[config.mk]
export PLATFORM = asap7
export DESIGN_NAME = mult_div_unit
export DESIGN_NICKNAME = d
export VERILOG_FILES = /design/src/rtl/mult_div_unit_pkg.sv /design/src/rtl/mult_div_unit.sv
export SDC_FILE = /design/constraint.sdc
export NUM_CORES = 1
export LEC_CHECK = 0
export ABC_AREA = 1
export BUFFER_PORTS_ARGS = -buffer_cell BUFx2_ASAP7_75t_R
export CAP_MARGIN = 30
export CORE_ASPECT_RATIO = 2
export CORE_MARGIN = 1
export CORE_UTILIZATION = 55
export CORNER = BC
export DETAILED_ROUTE_END_ITERATION = 7
export HOLD_SLACK_MARGIN = 12.0
export PLACE_DENSITY = 0.86
export SYNTH_ARGS = -nofsm -noshare
export SYNTH_HDL_FRONTEND = slang
export SYNTH_SLANG_ARGS = --single-unit
export TNS_END_PERCENT = 5
[constraint.sdc]
# times in ps, capacitances in fF
create_clock -name CLK -period 494 [get_ports CLK]
set_clock_uncertainty 5 [all_clocks]
set_input_delay 98.8 -clock CLK [delete_from_list [all_inputs] [get_ports CLK]]
set_output_delay 98.8 -clock CLK [all_outputs]
set_load 1 [all_outputs]
[src/rtl/mult_div_unit_pkg.sv]
// Shared types for the execute-stage multiply/divide unit.
// mduop_t is the opcode handed over by decode alongside the forwarded operands.
package mult_div_unit_pkg;

  typedef enum logic [1:0] {
    MDU_MULT  = 2'd0,
    MDU_MULTU = 2'd1,
    MDU_DIV   = 2'd2,
    MDU_DIVU  = 2'd3
  } mduop_t;

  function automatic logic isSignedOp(input mduop_t op);
    return (op == MDU_MULT) || (op == MDU_DIV);
  endfunction

  function automatic logic isDivOp(input mduop_t op);
    return (op == MDU_DIV) || (op == MDU_DIVU);
  endfunction

endpackage

[src/rtl/mult_div_unit.sv]
// Iterative radix-2 multiply/divide unit with architectural HI/LO registers.
// One shift register serves as product (MULT) or remainder:quotient (DIV).
module mult_div_unit
  import mult_div_unit_pkg::*;
#(
  parameter int WIDTH = 32
) (
  input  logic             CLK,
  input  logic             RST,
  input  logic             start,
  input  mduop_t           op,
  input  logic [WIDTH-1:0] A,
  input  logic [WIDTH-1:0] B,
  input  logic             flush,
  input  logic             wen_hi,
  input  logic             wen_lo,
  input  logic [WIDTH-1:0] wdat,
  output logic             busy,
  output logic             done,
  output logic [WIDTH-1:0] HI,
  output logic [WIDTH-1:0] LO
);

  localparam int CW = $clog2(WIDTH);

  typedef enum logic [1:0] {
    S_IDLE,
    S_CALC,
    S_FIX
  } state_t;

  state_t             state_q, state_d;
  logic [CW-1:0]      cnt_q, cnt_d;
  logic [2*WIDTH-1:0] acc_q, acc_d;
  logic [WIDTH-1:0]   opnd_q, opnd_d;
  logic [WIDTH-1:0]   aRaw_q, aRaw_d;
  logic               isDiv_q, isDiv_d;
  logic               negRes_q, negRes_d;
  logic               negRem_q, negRem_d;
  logic               divZero_q, divZero_d;
  logic [WIDTH-1:0]   hi_q, hi_d;
  logic [WIDTH-1:0]   lo_q, lo_d;
  logic               done_q, done_d;

  logic               aNeg, bNeg;
  logic [WIDTH-1:0]   aMag, bMag;
  logic [WIDTH:0]     mulSum;
  logic [WIDTH:0]     divShift;
  logic [WIDTH:0]     divDiff;
  logic               divFits;
  logic [2*WIDTH-1:0] prodFix;
  logic [WIDTH-1:0]   quotFix, remFix;

  // Magnitudes are unsigned, so |INT_MIN| = 2^(WIDTH-1) is represented exactly.
  assign aNeg = isSignedOp(op) & A[WIDTH-1];
  assign bNeg = isSignedOp(op) & B[WIDTH-1];
  assign aMag = aNeg ? (WIDTH'(0) - A) : A;
  assign bMag = bNeg ? (WIDTH'(0) - B) : B;

  assign mulSum   = {1'b0, acc_q[2*WIDTH-1:WIDTH]} + (acc_q[0] ? {1'b0, opnd_q} : '0);
  assign divShift = acc_q[2*WIDTH-1:WIDTH-1];
  assign divDiff  = divShift - {1'b0, opnd_q};
  assign divFits  = ~divDiff[WIDTH];

  assign prodFix = negRes_q ? (-acc_q) : acc_q;
  assign quotFix = negRes_q ? (WIDTH'(0) - acc_q[WIDTH-1:0]) : acc_q[WIDTH-1:0];
  assign remFix  = negRem_q ? (WIDTH'(0) - acc_q[2*WIDTH-1:WIDTH]) : acc_q[2*WIDTH-1:WIDTH];

  always_comb begin
    state_d   = state_q;
    cnt_d     = cnt_q;
    acc_d     = acc_q;
    opnd_d    = opnd_q;
    aRaw_d    = aRaw_q;
    isDiv_d   = isDiv_q;
    negRes_d  = negRes_q;
    negRem_d  = negRem_q;
    divZero_d = divZero_q;
    hi_d      = hi_q;
    lo_d      = lo_q;
    done_d    = 1'b0;

    unique case (state_q)
      S_IDLE: begin
        if (wen_hi) hi_d = wdat;
        if (wen_lo) lo_d = wdat;
        if (start && !flush) begin
          state_d   = S_CALC;
          cnt_d     = CW'(WIDTH - 1);
          acc_d     = {{WIDTH{1'b0}}, aMag};
          opnd_d    = bMag;
          aRaw_d    = A;
          isDiv_d   = isDivOp(op);
          negRes_d  = aNeg ^ bNeg;
          negRem_d  = aNeg;
          divZero_d = (B == '0);
        end
      end
      S_CALC: begin
        if (flush) begin
          state_d = S_IDLE;
        end else begin
          if (isDiv_q) begin
            acc_d = divFits ? {divDiff[WIDTH-1:0], acc_q[WIDTH-2:0], 1'b1}
                            : {divShift[WIDTH-1:0], acc_q[WIDTH-2:0], 1'b0};
          end else begin
            acc_d = {mulSum, acc_q[WIDTH-1:1]};
          end
          cnt_d = cnt_q - 1'b1;
          if (cnt_q == '0) state_d = S_FIX;
        end
      end
      S_FIX: begin
        state_d = S_IDLE;
        if (!flush) begin
          done_d = 1'b1;
          // Divide by zero returns a fixed pattern rather than trapping.
          if (isDiv_q && divZero_q) begin
            hi_d = aRaw_q;
            lo_d = '1;
          end else if (isDiv_q) begin
            hi_d = remFix;
            lo_d = quotFix;
          end else begin
            {hi_d, lo_d} = prodFix;
          end
        end
      end
      default: state_d = S_IDLE;
    endcase
  end

  always_ff @(posedge CLK) begin
    if (RST) begin
      state_q   <= S_IDLE;
      cnt_q     <= '0;
      acc_q     <= '0;
      opnd_q    <= '0;
      aRaw_q    <= '0;
      isDiv_q   <= 1'b0;
      negRes_q  <= 1'b0;
      negRem_q  <= 1'b0;
      divZero_q <= 1'b0;
      hi_q      <= '0;
      lo_q      <= '0;
      done_q    <= 1'b0;
    end else begin
      state_q   <= state_d;
      cnt_q     <= cnt_d;
      acc_q     <= acc_d;
      opnd_q    <= opnd_d;
      aRaw_q    <= aRaw_d;
      isDiv_q   <= isDiv_d;
      negRes_q  <= negRes_d;
      negRem_q  <= negRem_d;
      divZero_q <= divZero_d;
      hi_q      <= hi_d;
      lo_q      <= lo_d;
      done_q    <= done_d;
    end
  end

  assign busy = (state_q != S_IDLE);
  assign done = done_q;
  assign HI   = hi_q;
  assign LO   = lo_q;

endmodule

After elaboration in Yosys (flattened, before gate mapping)
Cells that the tools add are included.

storage, ports and cells
  flip-flop bits (word level) = 204
  bits of input ports = 104
  word-level logic and storage cells = 81

cells by class
  reductions and logical operators = 18
  add/subtract/negate cells = 8
  bitwise gates (word level) = 4
  eq/ne operators = 10
  mux-type cells = 29

operator list
  kind                                               count
  2-to-1 mux 32 bit                                  13
  2-to-1 mux 64 bit                                  5
  case mux 32 bit (2 select lines)                   2
  case mux 64 bit (2 select lines)                   1
  subtractor 1 x 32 -> 32 bit, first input constant  4
  negation 64 bit                                    1
  adder 32 x 32 -> 33 bit                            1
  subtractor 33 x 32 -> 33 bit                       1
  logical NOT 32 bit                                 1
  2-to-1 mux 5 bit                                   2
  inequality test 2 bit, second input constant       5
  case mux 5 bit (2 select lines)                    1
  AND reduction 3 bit                                3
  == test 2 bit, second input constant               3
  2-to-1 mux 2 bit                                   3
  nonzero test 2 bit                                 3
  logical NOT 5 bit                                  1
  subtractor 5 x 1 -> 5 bit, second input constant   1
  logical NOT 2 bit                                  2
  case mux 2 bit (2 select lines)                    1
  AND reduction 2 bit                                2
  inequality test 3 bit, second input constant       1
  AND 1 bit                                          2
  == test 2 x 1 -> 1 bit, second input constant      1
  other kinds (7)                                    9

Depth between registers and ports, before layout
Gate-level depths: netlist of run 1.

  depth after elaboration = 6
  gate-level depth with buffers = 18

Least setup slack after synthesis of run 1
OpenSTA, ideal clock, no wires.

  path type = input to register
  from = input port B[0]
  to = register opnd_q[22]
  arrival time = 282.9 ps
  required time = 473.9 ps
  setup time = 15.1 ps
  slack = 191.0 ps
  stages on the path = 9
  path through = NOR2x1 > AND4x1 > NAND3x1 > NOR2x1 > AND4x1 > NAND2x1 > NAND2x1 > XOR2x2 > OA21x2

between the ends
  word-level cells in the longest chain between the ends = 2

RTL lines
  element                      RTL line              RTL
  from (decl)                  mult_div_unit.sv:13   input logic [WIDTH-1:0] B,
  subtractor 1 x 32 -> 32 bit  mult_div_unit.sv:58   assign bMag = bNeg ? (WIDTH'(0) - B) : B;
  2-to-1 mux 32 bit            mult_div_unit.sv:58
  to (signal assigned)         mult_div_unit.sv:151  opnd_q <= opnd_d;
  to (decl)                    mult_div_unit.sv:35   logic [WIDTH-1:0] opnd_q, opnd_d;

No other way between the ends.
A chain may end at the register's enable or synchronous reset.

Worst setup path after layout of run 1
  from = register acc_q[44]
  to = register acc_q[42]

between the ends
  word-level cells in the longest chain between the ends = 5

RTL lines
  element                           RTL line              RTL
  from (decl)                       mult_div_unit.sv:34   logic [2*WIDTH-1:0] acc_q, acc_d;
  from (signal assigned)            mult_div_unit.sv:137  acc_q <= '0;
  from (signal assigned)            mult_div_unit.sv:150  acc_q <= acc_d;
  subtractor 33 x 32 -> 33 bit      mult_div_unit.sv:62   assign divDiff = divShift - {1'b0, opnd_q};
  2-to-1 mux 64 bit                 mult_div_unit.sv:104  acc_d = divFits ? {divDiff[WIDTH-1:0], acc_q[WIDTH-2:0], 1'b1}
  2-to-1 mux 64 bit                 mult_div_unit.sv:103  if (isDiv_q) begin
  2-to-1 mux 64 bit                 mult_div_unit.sv:100  if (flush) begin
  case mux 64 bit (2 select lines)  mult_div_unit.sv:83   unique case (state_q)

No other way between the ends. The select of a mux whose other input is x is not followed.

==> key figures, run 1 <==
Floorplan
  • Ports: 170
  • Rows: 128
  • Die footprint: 714 sq um
  • Initial Util: 55.6%
  • Core area: 599 sq um
  • Die Ht: 36.8 microns
  • Die Width: 19.4 microns

Clock tree
  • Buffer depth of the longest clock path: 3
  • Clk pin slew, worst setup/hold paths: 17 ps
  • Num CTS Buffers: 12
  • Htree depth: 1
  • Postcts setup bufs: 0
  • Sink Count: 204
  • Hold_buf cts: 0
  • CTS tree: done
  • Later-pin clock latency in the skew report: 66 ps
  • Clk Tree Root Cell: BUFx8
  • Resized cells post-CTS: 0

Yosys
  • Post-synth top area share: between 15 and 20%
  • Largest area contributor in the netlist: DFFHQNx1
  • Yosys warnings: 1
  • Avg Inst Size Synth: 0.109 sq um
  • Most frequent cells after synthesis: INVx1 (405), NAND2x1 (327), AO21x1 (319)
  • Post-synthesis net count: 3158
  • FF+latch count, synth: between 200 and 250
  • Leading cell type by number of instances after synthesis: INVx1
  • Post-Synthesis Cell Area: 333 sq um
  • Top post-synthesis cells by area: DFFHQNx1 (18%), AOI21x1 (11%), OAI21x1 (9.0%)
  • FFs w/ async S/R, synth: 0%
  • Top FF cell, synth: DFFHQNx1
  • Share of the yosys chip area belonging to registers: 17.9%
  • Post-synthesis instance total: 3052
  • Synth cell types: 37

Timing
  • Final Max Tran Viols: 0
  • RSZ-0062 raised after global routing: no
  • Setup_tns: 0 ps
  • Final Setup Violations: 0
  • Post-layout min period: 362 ps
  • Worst-margin pin slew: 216 ps
  • Fin crit share: 73.3%
  • Max_slew headroom: 32.5%
  • Final hold vios: 0
  • F_max: between 2000 and 3000 MHz

Cells and area
  • Ant diodes: 0
  • Share of cells above drive strength 1: 23.1%
  • Post-route insts no fill: 3325
  • Area growth syn-to-layout: 3.46%
  • Final #Nets: 3169

Critical path
  • Worst endpoint required time: 537 ps
  • Largest fanout on the critical path: 11
  • Critical Path AT: approximately 400 ps
  • Crit Path Class: flop to flop
  • Setup crit start kind: flop
  • Setup crit end kind: flop

Global route
  • GRT Residual Overflow: 0
  • Number of global-route vias before repair: 24.5k
  • Total track usage: between 10 and 15%
  • Largest net degree at the start of global routing: 74
  • First-pass GRT wire length: 13.2 mm

Pwr
  • Internal power: 1260 uW
  • Leakage: around 0.22 uW
  • Total net switching power: 732 uW
  • Sw frac: a little under two fifths
  • Pwr Density: 5790 nW/um^2
  • Reg power frac: 37.3%
  • Clock power frac: 26.4%
  • VDD IR-drop max: 3.46 mV
  • Pwr Total: roughly 2000 uW
  • Combinational power share: 36.3%

Route
  • Vias per cell: about 7.8
  • WL/cell: 2.71 microns
  • DR pass1 iterations: 5
  • Detailed Route Iter0 Violations: 449
  • Post-route DRC: 0
  • Vias post-DR: 25.9k
  • Detail Route Antenna Nets: 0
  • Wirelength, routed: between 9 and 10 mm

Placed design
  • HPWL Detailed: 7.50 mm
  • GP Congestion: around 0.66
  • Placed insts: approximately 3.3k
  • Count of input and output buffers: 169

Flow run
  • Max-cap check violation count: 0

Worst hold path
  • Hold crit path type: flop to flop

Status
  • Status: completed
## worst max-delay path, cell delays in order (launching register included)
cell and delay (ps):
DFFHQNx1 71, INVx2 32, NAND2x1 24, AOI21x1 18, AOI21x1 20, OAI21x1 18, OAI21x1 28, NAND2x2 14
XOR2x2 47, NAND2x1 26, NOR2x1 15, OAI21x1 9, AOI21x1 12
## stage by stage
step	area, sq um	util (%)	setup WS (ps)	hold WS (ps)
2_1_floorplan	333	-	191	29.5
6_report	344	57.5	132	32.4
3_3_place_gp	339	56.6	113	31.0
5_1_grt	344	57.5	124	33.5
4_1_cts	344	57.5	139	32.4
3_5_place_dp	339	56.6	110	32.2
## power groups by stage
| stage | clock (uW) | combinational, uW | sequential, uW |
|---|---|---|---|
| floorplan | 0 | 639 | 729 |
| global placement | 0 | 709 | 764 |
| detailed placement | 0 | 714 | 764 |
| CTS | 522 | 716 | 745 |
| global route | 537 | 746 | 746 |
| finish | 526 | 723 | 744 |
## layout by cell type (no fill, tap or decap), types with 3 or more instances in the layout
master / count
AND2x2: 93
AND3x1: 70
AND4x1: 29
AO21x1: 319
AOI211x1: 8
AOI21x1: 317
AOI221x1: 37
BUFx16f: 10
BUFx2: 168
BUFx3: 18
BUFx6f: 8
BUFx8: 3
DFFHQNx1: 203
INVx1: 402
INVx2: 25
NAND2x1: 327
NAND2x2: 19
NAND3x1: 38
NOR2x1: 308
NOR2x2: 11
NOR3x1: 14
OA211x2: 10
OA21x2: 163
OAI21x1: 256
OR2x2: 9
OR3x1: 15
XNOR2x1: 5
XNOR2x2: 30
XOR2x1: 5
XOR2x2: 130
## per-layer routing
| layer | wire length [microns] | up-vias | global-route usage [%] |
|---|---|---|---|
| M5 | 799 | 16 | 8.70 |
| M1 | - | 9947 | - |
| M4 | 693 | 341 | 1.92 |
| M7 | 81 | - | 0.980 |
| M6 | 4 | 14 | 0.0696 |
| M3 | 5150 | 1670 | 36.7 |
| M2 | 2290 | 13900 | 23.5 |
## worst paths after layout
path                endpoint  slack (ps)        from  depth (start not counted)
setup / recovery   acc_q[42]         132   acc_q[44]                         12
hold / removal    aRaw_q[20]          32  aRaw_q[20]                          1
setup reg to reg   acc_q[42]         132   acc_q[44]                         12
hold reg to reg   aRaw_q[20]          32  aRaw_q[20]                          1
## logic make-up (layout without fill, tap and decap cells)
kind of cell / Yosys count / count (layout) / synth area share (%)
adders and majority gates: 2 / 2 / 0.123
DFF: 204 / 204 / 17.9
buffers and inverters: 626 / 643 / 10.7
xor gates and xnor gates: 170 / 170 / 8.23
AOI/OAI and AO/OA: 1112 / 1112 / 36.6
and+or+nand+nor: 938 / 938 / 26.5
## layout make-up
class	instances	area, sq um
clock buffer	16	4.72
fill	3226	255
clock inverter	4	0.598
multi-input combinational	2222	238
sequential	204	59.5
tap	256	7.46
inverter	428	19.1
timing repair buffer	195	15.1
## state kept, by name, summed over array words and instances, names as in the netlist, 2 cells and up
| signal | count |
|---|---|
| HI | 32 |
| LO | 32 |
| aRaw_q | 32 |
| acc_q | 64 |
| cnt_q | 5 |
| opnd_q | 32 |
| state_q | 2 |
Note: power is estimated with default switching activity, not from simulation.
==> inputs of run 2 (changes only) <==
==> constraint.sdc (replaced) <==
# times in ps, capacitances in fF
create_clock -name CLK -period 354 [get_ports CLK]
set_clock_uncertainty 5 [all_clocks]
set_input_delay 70.8 -clock CLK [delete_from_list [all_inputs] [get_ports CLK]]
set_output_delay 70.8 -clock CLK [all_outputs]
set_load 1 [all_outputs]
==> run 2 against run 1 <==
Fmax grew 8.5%; wire length grew 3.2%; combinational power grew 44%; sequential power grew 38%; critical path type unchanged; clock-buffer cell count is the same; sequential share of layout area shrank 0.30 points; die area is the same; non-clock buffer count grew 67; utilization grew 1.0 points.
==> key figures, run 2 (synthesized netlist as in run 1, its figures left out) <==
Status
  • Status: completed

Clock tree
  • Resized cells post-CTS: 0
  • Buffer depth of the longest clock path: 3
  • Postcts setup bufs: 0
  • Clk Tree Root Cell: BUFx8
  • Later-pin clock latency in the skew report: just under 70 ps
  • CTS tree: done
  • Htree depth: 1
  • Num CTS Buffers: 12
  • Sink Count: a little over 200
  • Hold_buf cts: 0
  • Clk pin slew, worst setup/hold paths: 20 ps

Route
  • Vias post-DR: 26.2k
  • Detailed Route Iter0 Violations: around 440
  • Post-route DRC: 0
  • DR pass1 iterations: 4
  • Wirelength, routed: slightly above 9 mm
  • Detail Route Antenna Nets: 0
  • Vias per cell: 7.72
  • WL/cell: 2.74 microns

Flow run
  • Max-cap check violation count: 0

Timing
  • Fin crit share: 94.3%
  • Final Setup Violations: 0
  • Worst-margin pin slew: 192 ps
  • RSZ-0062 raised after global routing: no
  • F_max: between 2000 and 3000 MHz
  • Setup_tns: 0 ps
  • Final hold vios: 0
  • Post-layout min period: 334 ps
  • Final Max Tran Viols: 0
  • Worst Setup Slack, final: between 20 and 25 ps
  • Max_slew headroom: 39.9%

Critical path
  • Reg2reg start: acc_q[0]
  • CP cell instances: BUFx6f, BUFx3, NOR2x1, XOR2x2, INVx1, NAND2x1, NOR2x1, AND2x2, AND2x2, OAI21x1, AO21x1, AOI21x1, OAI21x1, AOI21x1
  • Largest stage delay on the critical path: 50 ps
  • Top delay family on crit path: simple AND/OR/NAND/NOR gates
  • Setup crit start: acc_q[0]
  • Critical Path AT: 380 ps
  • Setup crit start kind: flop
  • CP Buf/Inv Count: 3
  • Worst endpoint required time: 400 ps
  • Setup crit end kind: flop
  • Largest fanout on the critical path: 22
  • Critical-path top delay cell: DFFHQNx1
  • Crit Path Class: flop to flop

Floorplan
  • Ports: 170
  • Core area: between 500 and 600 sq um
  • Die Width: around 19 microns
  • Initial Util: approximately 56%
  • Rows: 128
  • Die Ht: 36.8 microns
  • Die footprint: 714 sq um

Cells and area
  • Final instance area: 351 sq um
  • Largest Register: acc_q
  • Final #Nets: 3236
  • Post-route insts no fill: 3392
  • Area growth syn-to-layout: 5.29%
  • Commonest non-fill, non-tap cell in the layout: INVx1
  • Ant diodes: 0
  • Commonest non-fill, non-tap cells in the layout: INVx1 (402), NAND2x1 (327), AO21x1 (319), AOI21x1 (317), NOR2x1 (308)
  • Max FFs per register: 64
  • Share of cells above drive strength 1: 24.7%

Placed design
  • Count of input and output buffers: 169
  • DP Area: roughly 350 sq um
  • GP Congestion: 0.736
  • Placed insts: roughly 3.4k
  • HPWL Detailed: 7.83 mm
  • Pre-CTS WS: between 20 and 30 ps

Pwr
  • Pwr Total: 2770 uW
  • Pwr Density: 7900 nW/um^2
  • Leakage: 0.231 uW
  • VDD IR-drop max: 4.17 mV

Global route
  • Total track usage: 15.4%
  • Number of global-route vias before repair: about 25k
  • GRT Residual Overflow: 0
  • Largest net degree at the start of global routing: 78
  • First-pass GRT wire length: approximately 14 mm

Worst hold path
  • Hold crit path type: primary input to flop
  • Hold Crit Start: wdat[14]
-- run 2: changes by cell type in the layout (fill, tap and decap cells not counted) --
cell,delta
BUFx6f,+9
BUFx3,+58
BUFx4f,+1
INVx3,-1
BUFx24,-1
INVx5,+1
-- run 2: final timing paths --
path                              endpoint  cells after the start  slack (ps)
worst min-delay path                HI[14]                      3          16
worst max register to register   acc_q[58]                     14          20
worst max-delay path             acc_q[58]                     14          20
worst min register to register  aRaw_q[20]                      1          32
-- run 2: where the power goes --
group / switching (uW) / total [uW] / leakage [uW] / internal (uW)
Clock: 346 / 703 / 0.00469 / 357
Sequential: 85.0 / 1030 / 0.0331 / 946
Combinational: 598 / 1040 / 0.194 / 437
Total: 1030 / 2770 / 0.231 / 1740
-- run 2: per-layer routing --
layer	wire, microns	up-vias	share of wire [%]	global-route usage, %
M7	12	-	0.13	0.187
M6	2	2	0.021	0.00869
M5	1080	4	12	11.3
M4	735	413	7.9	1.98
M3	5180	1738	56	37.1
M2	2300	13900	25	24.1
M1	-	10100	-	-
-- run 2: area by class of cell --
class,instances,area (sq um)
well taps,256,7.46
clock inverters,4,0.627
multi-input cells,2222,238
flip-flops and latches,204,59.5
repair buffers,262,21.5
inverters,428,19.1
clock buffers,16,4.40
fillers,3198,249
-- run 2: stage by stage --
step                hold slack (ps)  util [%]
finish                         15.8      58.5
global route                   14.6      58.5
CTS                            14.2      58.5
detailed placement             31.3      57.7
global placement               31.0      57.7
floorplan                      29.5         -
-- run 2: worst reg2reg max path, stage by stage, from the launching register on --
cell and delay [ps]:
DFFHQNx1 50, BUFx6f 23, BUFx3 40, NOR2x1 28, XOR2x2 26, INVx1 20
NAND2x1 17, NOR2x1 18, AND2x2 20, AND2x2 16, OAI21x1 11, AO21x1 19
AOI21x1 10, OAI21x1 9, AOI21x1 12
==> inputs of run 3 (changes only) <==
--- a/config.mk
+++ b/config.mk
@@ -15,6 +15,7 @@
 export DETAILED_ROUTE_END_ITERATION = 7
 export HOLD_SLACK_MARGIN = 12.0
 export PLACE_DENSITY = 0.86
+export RECOVER_POWER = 50
 export SYNTH_ARGS = -nofsm -noshare
 export SYNTH_HDL_FRONTEND = slang
 export SYNTH_SLANG_ARGS = --single-unit
==> run 3 against run 2 <==
Critical path depth is the same; worst hold slack gained 0.35 ps; sequential power barely moved; power barely moved; utilization shrank 0.051 points; critical path type unchanged; largest cell class unchanged.
==> key figures, run 3 (synthesized netlist as in run 1, its figures left out) <==
Status
  • Status: completed

Route
  • Vias per cell: 7.73
  • Vias post-DR: 26.2k
  • Detail Route Antenna Nets: 0
  • Post-route DRC: 0
  • WL/cell: 2.74 microns
  • Wirelength, routed: just over 9 mm
  • Detailed Route Iter0 Violations: 445
  • DR pass1 iterations: 4

Critical path
  • Largest fanout on the critical path: 22
  • Crit Path Class: flop to flop
  • CP endpoint: acc_q[58]
  • Reg2reg path depth: 14
  • Worst endpoint required time: around 400 ps
  • Setup crit start: acc_q[0]
  • Reg2reg start: acc_q[0]
  • Setup crit end kind: flop
  • R2R Path End: acc_q[58]
  • Critical Path AT: 381 ps
  • Setup crit start kind: flop
  • R2R Setup Slk: around 19 ps

Timing
  • Post-layout min period: roughly 330 ps
  • RSZ-0062 raised after global routing: no
  • Fin crit share: a little over nine tenths
  • Final hold vios: 0
  • Setup_tns: 0 ps
  • Final Max Tran Viols: 0
  • Worst-margin pin slew: slightly below 200 ps
  • Max_slew headroom: 39.8%
  • Worst Setup Slack, final: about 19 ps
  • Final Setup Violations: 0
  • F_max: roughly 3000 MHz

Cells and area
  • Ant diodes: 0
  • Filler cells: 3201
  • Multi-input gate area: about 240 sq um
  • Share of cells above drive strength 1: 24.7%
  • Commonest non-fill, non-tap cells in the layout: INVx1 (403), NAND2x1 (327), AO21x1 (319), AOI21x1 (317), NOR2x1 (308)
  • Largest Register: acc_q
  • Final #Nets: 3236
  • Reg area: 59.5 sq um
  • Commonest non-fill, non-tap cell in the layout: INVx1
  • Max FFs per register: 64
  • Area growth syn-to-layout: 5.19%

Floorplan
  • Die Ht: 36.8 microns
  • Ports: 170
  • Initial Util: 55.6%
  • Die footprint: 714 sq um
  • Rows: 128
  • Die Width: 19.4 microns
  • Core area: 599 sq um

Worst hold path
  • Hold crit path type: primary input to flop
  • Hold Crit Start: wdat[14]

Clock tree
  • Postcts setup bufs: 0
  • Hold_buf cts: 0
  • CTS tree: done
  • Later-pin clock latency in the skew report: 68 ps
  • Resized cells post-CTS: 0
  • Sink Count: ~200
  • Clk pin slew, worst setup/hold paths: between 15 and 20 ps
  • Buffer depth of the longest clock path: 3
  • Num CTS Buffers: 12
  • Clk Tree Root Cell: BUFx8
  • Htree depth: 1

Placed design
  • GP Congestion: 0.736
  • HPWL Detailed: 7.83 mm
  • Count of input and output buffers: 169
  • Pre-CTS WS: between 20 and 30 ps

Global route
  • Number of global-route vias before repair: 24.9k
  • First-pass GRT wire length: roughly 14 mm
  • Largest net degree at the start of global routing: 78
  • GRT Residual Overflow: 0
  • Total track usage: 15.4%

Pwr
  • Pwr Total: 2770 uW
  • Pwr Density: 7910 nW/um^2
  • VDD IR-drop max: 4.17 mV
  • Leakage: 0.231 uW

Flow run
  • Max-cap check violation count: 0
run 3: layout make-up:
class	count	area share (%)
clock buffer	16	1.26
clock inverter	4	0.179
inverter	428	5.45
multi-input combinational	2222	67.9
sequential	204	17.0
tap	256	2.13
timing repair buffer	262	6.05
run 3: where the power goes:
| group | switching, uW | internal (uW) |
|---|---|---|
| sequential | 84.6 | 946 |
| clock | 347 | 357 |
| combinational | 598 | 437 |
| total | 1030 | 1740 |
run 3: how the worst min path moves through the flow:
stage / endpoint / slack, ps / cells after the start
2_1_floorplan: aRaw_q[5] / 29 / 1
3_3_place_gp: aRaw_q[7] / 31 / 1
3_5_place_dp: aRaw_q[7] / 31 / 1
4_1_cts: isDiv_q / 14 / 2
5_1_grt: isDiv_q / 15 / 2
6_report: HI[14] / 16 / 3
run 3: metal layers:
metal	wire [microns]	global-route usage [%]	part of all wire, %	vias up
M7	14	0.187	0.15	-
M2	2290	24.1	25	14000
M5	1070	11.3	12	4
M3	5190	37.1	56	1748
M4	745	1.98	8.0	421
M1	-	-	-	10100
M6	1	0.00869	0.011	4
run 3: through the flow:
| step | cells | cell area (sq um) | hold slack, ps | utilization [%] |
|---|---|---|---|---|
| final | 3392 | 350 | 16.2 | 58.5 |
| after global routing | 3392 | 350 | 14.6 | 58.5 |
| after CTS | 3392 | 351 | 14.2 | 58.5 |
| after detailed placement | 3372 | 345 | 31.3 | 57.7 |
| after global placement | 3372 | 345 | 31.0 | 57.7 |
| after floorplan | 3052 | 333 | 29.5 | - |
run 3: critical path, stage by stage (launching register included):
cell and delay, ps:
DFFHQNx1 50, BUFx6f 23, BUFx3 32, NOR2x1 20
XOR2x2 25, INVx1 20, NAND2x1 17, NOR2x1 17
AND2x2 20, AND2x2 16, OAI21x1 11, AO21x1 19
AOI21x1 10, OAI21x1 9, AOI21x1 11
